[src/rtl/wavefront_controller.sv]
// Wavefront controller: sequences an N x M PE array one anti-diagonal at a time.
// Optional watchdog (WAVEFRONT_WATCHDOG_EN) adds a stall counter and an ERROR state.
module wavefront_controller #(
   parameter  int N  = 4,
   parameter  int M  = 4,
   localparam int D  = N + M - 1,
   localparam int DW = (D > 1) ? $clog2(D) : 1
) (
   input  logic            clk,
   input  logic            reset,
   input  logic            go,
   input  logic [N*M-1:0]  pe_done,
   output logic [N*M-1:0]  pe_start,
   output logic            pe_clear,
   output logic            busy,
   output logic [DW-1:0]   diag,
   output logic            finished,
   output logic            error,
   output logic [2:0]      state_dbg
);

   // Handshake: go is a one-cycle request honoured only in IDLE (or ERROR); pe_done
   // bits are levels, and a diagonal completes in the first WAIT cycle where every
   // member cell reports done at once.

`ifdef WAVEFRONT_WATCHDOG_EN
   typedef enum logic [2:0] {S_IDLE, S_CLEAR, S_ISSUE, S_WAIT, S_DONE, S_ERROR} state_t;
`else
   typedef enum logic [2:0] {S_IDLE, S_CLEAR, S_ISSUE, S_WAIT, S_DONE} state_t;
`endif

   localparam int            NMASK     = 1 << DW;
   localparam logic [DW-1:0] LAST_DIAG = DW'(D - 1);

   function automatic logic [N*M-1:0] diag_mask_f(input int d);
      logic [N*M-1:0] m;
      m = '0;
      for (int i = 0; i < N; i++)
         for (int j = 0; j < M; j++)
            if (i + j == d) m[i*M + j] = 1'b1;
      return m;
   endfunction

   // Membership table is fixed at elaboration; entries past D-1 are empty.
   logic [N*M-1:0] mask_tbl [NMASK];
   generate
      for (genvar g = 0; g < NMASK; g++) begin : g_mask
         localparam logic [N*M-1:0] MASK = diag_mask_f(g);
         assign mask_tbl[g] = MASK;
      end
   endgenerate

   state_t         state, state_n;
   logic [DW-1:0]  diag_q, diag_n;
   logic [N*M-1:0] cur_mask;
   logic           diag_complete;

   assign cur_mask      = mask_tbl[diag_q];
   assign diag_complete = &(pe_done | ~cur_mask);

`ifdef WAVEFRONT_WATCHDOG_EN
   logic [3:0] wd_cnt, wd_n;
`endif

   always_ff @(posedge clk) begin
      if (reset) begin
         state  <= S_IDLE;
         diag_q <= '0;
`ifdef WAVEFRONT_WATCHDOG_EN
         wd_cnt <= '0;
`endif
      end else begin
         state  <= state_n;
         diag_q <= diag_n;
`ifdef WAVEFRONT_WATCHDOG_EN
         wd_cnt <= wd_n;
`endif
      end
   end

   always_comb begin
      state_n = state;
      diag_n  = diag_q;
`ifdef WAVEFRONT_WATCHDOG_EN
      wd_n    = wd_cnt;
`endif
      case (state)
         S_IDLE:  if (go) state_n = S_CLEAR;
         S_CLEAR: begin
            diag_n  = '0;
            state_n = S_ISSUE;
         end
         S_ISSUE: begin
            state_n = S_WAIT;
`ifdef WAVEFRONT_WATCHDOG_EN
            wd_n    = '0;
`endif
         end
         S_WAIT: begin
            if (diag_complete) begin
               if (diag_q == LAST_DIAG) begin
                  state_n = S_DONE;
               end else begin
                  diag_n  = diag_q + DW'(1);
                  state_n = S_ISSUE;
               end
            end
`ifdef WAVEFRONT_WATCHDOG_EN
            // Sixteenth consecutive stalled WAIT cycle trips the watchdog.
            else if (wd_cnt == 4'hF) begin
               state_n = S_ERROR;
            end else begin
               wd_n = wd_cnt + 4'd1;
            end
`endif
         end
         S_DONE:  state_n = S_IDLE;
`ifdef WAVEFRONT_WATCHDOG_EN
         S_ERROR: if (go) state_n = S_CLEAR;
`endif
         default: state_n = S_IDLE;
      endcase
   end

   always_comb begin
      pe_start = '0;
      pe_clear = 1'b0;
      finished = 1'b0;
      error    = 1'b0;
      busy     = (state != S_IDLE);
      case (state)
         S_CLEAR: pe_clear = 1'b1;
         S_ISSUE: pe_start = cur_mask;
         S_DONE:  finished = 1'b1;
`ifdef WAVEFRONT_WATCHDOG_EN
         S_ERROR: error    = 1'b1;
`endif
         default: ;
      endcase
   end

   assign diag      = diag_q;
   assign state_dbg = state;

endmodule

[config.mk]
export PLATFORM = asap7
export DESIGN_NAME = wavefront_controller
export DESIGN_NICKNAME = d
export VERILOG_FILES = /design/src/rtl/wavefront_controller.sv
export SDC_FILE = /design/constraint.sdc
export NUM_CORES = 1
export LEC_CHECK = 0
export ABC_AREA = 1
export ABC_CLOCK_PERIOD_IN_PS = 370
export BUFFER_PORTS_ARGS = -buffer_cell BUFx2_ASAP7_75t_R
export CAP_MARGIN = 5
export CORE_MARGIN = 1.2
export CORE_UTILIZATION = 32
export CORNER = BC
export CTS_BUF_LIST = BUFx8_ASAP7_75t_R
export DETAILED_ROUTE_END_ITERATION = 6
export PLACE_DENSITY = 0.69
export SETUP_SLACK_MARGIN = 40.0
export SYNTH_ARGS = -nofsm -noshare
export SYNTH_HDL_FRONTEND = slang
export SYNTH_SLANG_ARGS = --single-unit
export TNS_END_PERCENT = 10
[constraint.sdc]
# times in ps, capacitances in fF
create_clock -name clk -period 370 [get_ports clk]
set_clock_uncertainty 15 [all_clocks]
set_input_delay 37 -clock clk [delete_from_list [all_inputs] [get_ports clk]]
set_output_delay 37 -clock clk [all_outputs]
set_load 2 [all_outputs]
### After elaboration in Yosys (flattened, before gate mapping)

Memory sizes are Yosys's and may differ from the RTL's.
Cells that the tools add are included.

* input port bits: 19
* bits in read-only memories: 128
* register bits after elaboration: 6
* output and inout port bits: 26
* memories: 1
* logic and storage cells: 34

* reductions and logical operators: 6
* order comparisons: 1
* bitwise gates (word level): 3
* equality and inequality tests: 8
* $add $sub $neg: 1
* multiplexer cells: 12

Memory list
* (name not given): words 8, width 16, read ports 1, clocked after memory_dff 0, write ports 0, line 58 `assign cur_mask = mask_tbl[diag_q];`

Operators by type and width (number)
* 2-to-1 mux 16 bit: 3
* inverter 16 bit: 1
* OR 16 bit: 1
* AND reduction 16 bit: 1
* 2-to-1 mux 3 bit: 5
* one-hot mux 3 bit (4 select lines): 1
* == test 3 x 2 -> 1 bit, second input constant: 2
* == test 3 bit, second input constant: 2
* inequality test 2 bit, second input constant: 3
* one-hot mux 3 bit (2 select lines): 1
* greater-or-equal comparator 4 bit, second input constant: 1
* inverter 3 -> 4 bit: 1
* adder 3 x 1 -> 3 bit, second input constant: 1
* == test 3 x 1 -> 1 bit, second input constant: 1
* logical NOT 3 bit: 1
* AND reduction 3 bit: 1
* nonzero test 3 bit: 1
* 2-to-1 mux 1 bit: 2
* AND reduction 2 bit: 1
* nonzero test 2 bit: 1

### Depth between registers and ports, before layout

* depth in word-level cells: 9
* gate-level depth with buffers: 10

### Worst setup path after synthesis

Ideal clock, no wire load.

* path type: register to output
* from: register state[1], in the netlist state_dbg[1]
* to: output pe_start[12]
* required time: 318.0 ps
* stages on the path, launching flop included: 6
* data arrival time: 148.3 ps
* path buffers: 1
* path slack: 169.7 ps
* path through: DFFHQNx1 INVx1 AND3x1 INVx1 NOR2x1 BUFx2

* cells in the longest elaborated chain, start to end: 2

Ends and longest elaborated chain
* from (decl): line 53 `state_t state, state_n;`
* from (signal assigned): line 73 `state <= state_n;`
* == test 3 x 2 -> 1 bit: line 131 `case (state)`
* 2-to-1 mux 16 bit: line 131
* to (decl): line 13 `output logic [N*M-1:0] pe_start,`

Every way passes these cells.

### Worst setup path after layout

* from: register diag_q[2], in the netlist diag[2]
* to: output pe_start[13]

* cells in the longest elaborated chain, start to end: 5

Ends and longest elaborated chain
* from (decl): line 54 `logic [DW-1:0] diag_q, diag_n;`
* from (signal assigned): line 74 `diag_q <= diag_n;`
* inverter 3 -> 4 bit (implied by the code): line 58
* memory (8 x 16 bit)
* 2-to-1 mux 16 bit (implied by the code) (2 in series): line 58
* 2-to-1 mux 16 bit: line 131

Every way passes these cells. The select of a mux whose other input is x is not followed.

==> results.sh <==
export IMPL_first_pass_grt_wire_length_um=434
export IMPL_post_synthesis_instance_area_um2=13.3
export IMPL_max_capacitance_violation_count=0
export IMPL_report_power_total_mw=0.104
export IMPL_synth_fp_nets=141
export IMPL_detailedRoute_firstPassIterationCount=3
export IMPL_row_count=23
export IMPL_synthDistinctLibCells=27
export IMPL_cts_post_setup_buffers_inserted=0
export IMPL_ys_async_sr_fraction_pct=0
export IMPL_final_setup_tns_ps=0
export IMPL_setup_repair_after_global_routing_missed_its_margin="no"
export IMPL_static_leakage_power_nw=10.8
export IMPL_dr_first_iter_drc_count=24
export IMPL_grtUsageTotal_pct=4.34
export IMPL_drt_wirelength_per_cell_um=1.34
export IMPL_holdWs_ps=2.79
export IMPL_setup_cp_type="reg -> out"
export IMPL_die_area_um2=78.4
export IMPL_route_final_wire_length_um=267
export IMPL_critical_path_required_ps=318
export IMPL_fmaxAchievable_ghz=4.04
export IMPL_setup_worst_path_end_class="output port"
export IMPL_maximum_fanout_along_the_worst_path=10
export IMPL_net_count_of_the_finished_layout=175
export IMPL_dp_hpwl_um=233
export IMPL_timing_hold_worst_class="in -> reg"
export IMPL_cts_resized_gates=0
export IMPL_ys_seq_area_share_pct=13.1
export IMPL_max_slew_worst_pin_slew_ps=114
export IMPL_yosysMostFrequentCell="NOR2x1_ASAP7_75t_R"
export IMPL_fp_dieW_um=8.86
export IMPL_die_height_um=8.86
export IMPL_cellPowerDensity_nw_per_um2=6130
export IMPL_design_portCount=45
export IMPL_ir_drop_mv=2.19
export IMPL_numPortBuffers=43
export IMPL_postSynthCellCount=122
export IMPL_via_count=1005
export IMPL_cts_inserted_buffers=3
export IMPL_yosys_register_bits=6
export IMPL_post_synth_most_frequent_cells="NOR2x1_ASAP7_75t_R, NAND2x1_ASAP7_75t_R, INVx1_ASAP7_75t_R"
export IMPL_final_period_minus_worst_setup_slack_ps=247
export IMPL_setup_viol=0
export IMPL_clock_tree_htree_level_count=1
export IMPL_yosys_warnings=1
export IMPL_synthDominantAreaCellType="NOR2x1_ASAP7_75t_R"
export IMPL_multiInputGateArea_um2=9.13
export IMPL_worst_slew_margin_rel_pct=64.4
export IMPL_gp_congestion=0.481
export IMPL_synth_top_cells_by_area="NOR2x1_ASAP7_75t_R, NAND3x1_ASAP7_75t_R, DFFHQNx1_ASAP7_75t_R"
export IMPL_grt_max_degree=11
export IMPL_worst_r2r_setup_slack_ps=143
export IMPL_clk_pin_slew_ps=7
export IMPL_post_synth_cell_area_avg_um2=0.109
export IMPL_area_delta_synth_final_pct=27.3
export IMPL_synth_top_area_share_pct=15.7
export IMPL_ctsRootBufferMaster="BUFx8_ASAP7_75t_R"
export IMPL_gr_total_overflow=0
export IMPL_viasPerCell=5.03
export IMPL_clockBufferDepth=2
export IMPL_clkLatencyLatePin_ps=31
export IMPL_fill_cells=216
export IMPL_clock_tree_from_tritoncts="done"
export IMPL_drt_antenna_violating_nets=0
export IMPL_floorplan_initialDensity_pct=33.7
export IMPL_remaining_drc_errors=0
export IMPL_layout_drive_gt1_share_pct=41.6
export IMPL_ys_flop_type="DFFHQNx1_ASAP7_75t_R"
export IMPL_report_final_slew_viol_count=0
export IMPL_hold_violations=0
export IMPL_worstSetupStartpointType="flip-flop"
export IMPL_hold_buffers=0
export IMPL_grt_pass1_vias=1002
export IMPL_register_area_um2=1.75
export IMPL_final_period_utilization_pct=66.8
export IMPL_outcome="complete, no violations"
export IMPL_coreArea_um2=39.6
export IMPL_diodes=0
export IMPL_crit_path_dat_ps=195
export IMPL_cts_sink_count=6
## layer usage
metal  up-vias  global-route usage, %  routed length, µm
M1         432                      -                  -
M2         496                   9.53                110
M3          63                   7.04                101
M4          14                   2.57                 36
M5           0                   2.41                 18
M6           0                      0                  0
M7           -                      0                  0
## sequential cells by signal, indices dropped and copies added, names as in the netlist
| register | cells |
|---|---|
| state_dbg | 3 |
| diag | 3 |
## layout make-up
class | instances | share of cell area, %
Multi-Input combinational cell | 83 | 53.7
Timing Repair Buffer | 43 | 18.5
Sequential cell | 6 | 10.3
Tap cell | 46 | 7.90
Inverter | 18 | 6.27
Clock buffer | 3 | 3.09
Tie cell | 1 | 0.258
## final timing paths
| path | cells past startpoint | end | from |
|---|---|---|---|
| setup / recovery | 4 | pe_start[13] | diag[2] |
| hold / removal | 2 | diag[0] | reset |
| setup reg to reg | 7 | state_dbg[2] | diag[2] |
| hold reg to reg | 3 | state_dbg[0] | state_dbg[2] |
## worst max-delay path, stage by stage (launching register included)
cell,delay (ps)
DFFHQNx1_ASAP7_75t_R,83
INVx11_ASAP7_75t_R,16
NAND3x1_ASAP7_75t_R,22
NOR2x1_ASAP7_75t_R,19
BUFx2_ASAP7_75t_R,20
## kinds of logic after synthesis
kind of cell           count (synthesis)  synth area share (%)
AND/OR/NAND/NOR                       71                  57.8
buffers and inverters                 32                  18.1
AO/OA/AOI/OAI                         12                  10.6
flip-flops                             6                  13.1
other                                  1                 0.328
## where the power goes
part / total [mW] / switching [mW] / internal [mW]
Clock: 0.0469 / 0.0105 / 0.0365
Sequential: 0.0284 / 0.00211 / 0.0263
Combinational: 0.0288 / 0.0162 / 0.0127
Total: 0.104 / 0.0287 / 0.0754
## layout by cell type, fill, tap and decap left out, types with 2 or more instances in the layout
cell type / count
AND2x2_ASAP7_75t_R: 6
AND3x1_ASAP7_75t_R: 4
AOI21x1_ASAP7_75t_R: 6
BUFx2_ASAP7_75t_R: 43
BUFx8_ASAP7_75t_R: 3
DFFHQNx1_ASAP7_75t_R: 6
INVx1_ASAP7_75t_R: 13
INVx4_ASAP7_75t_R: 2
NAND2x1_ASAP7_75t_R: 15
NAND2x2_ASAP7_75t_R: 2
NAND3x1_ASAP7_75t_R: 12
NOR2x1_ASAP7_75t_R: 24
NOR3x1_ASAP7_75t_R: 2
OAI21x1_ASAP7_75t_R: 4
## stage by stage
| step | std cells | util, % | area, µm² | setup WS, ps |
|---|---|---|---|---|
| 2_1_floorplan | 122 | - | 13.3 | 170 |
| 3_3_place_gp | 197 | 41.6 | 16.5 | 141 |
| 3_5_place_dp | 197 | 41.6 | 16.5 | 140 |
| 4_1_cts | 200 | 42.9 | 17.0 | 122 |
| 5_1_grt | 200 | 42.9 | 17.0 | 117 |
| 6_report | 200 | 42.9 | 17.0 | 123 |
No activity file was read; power rests on OpenSTA's default activity.
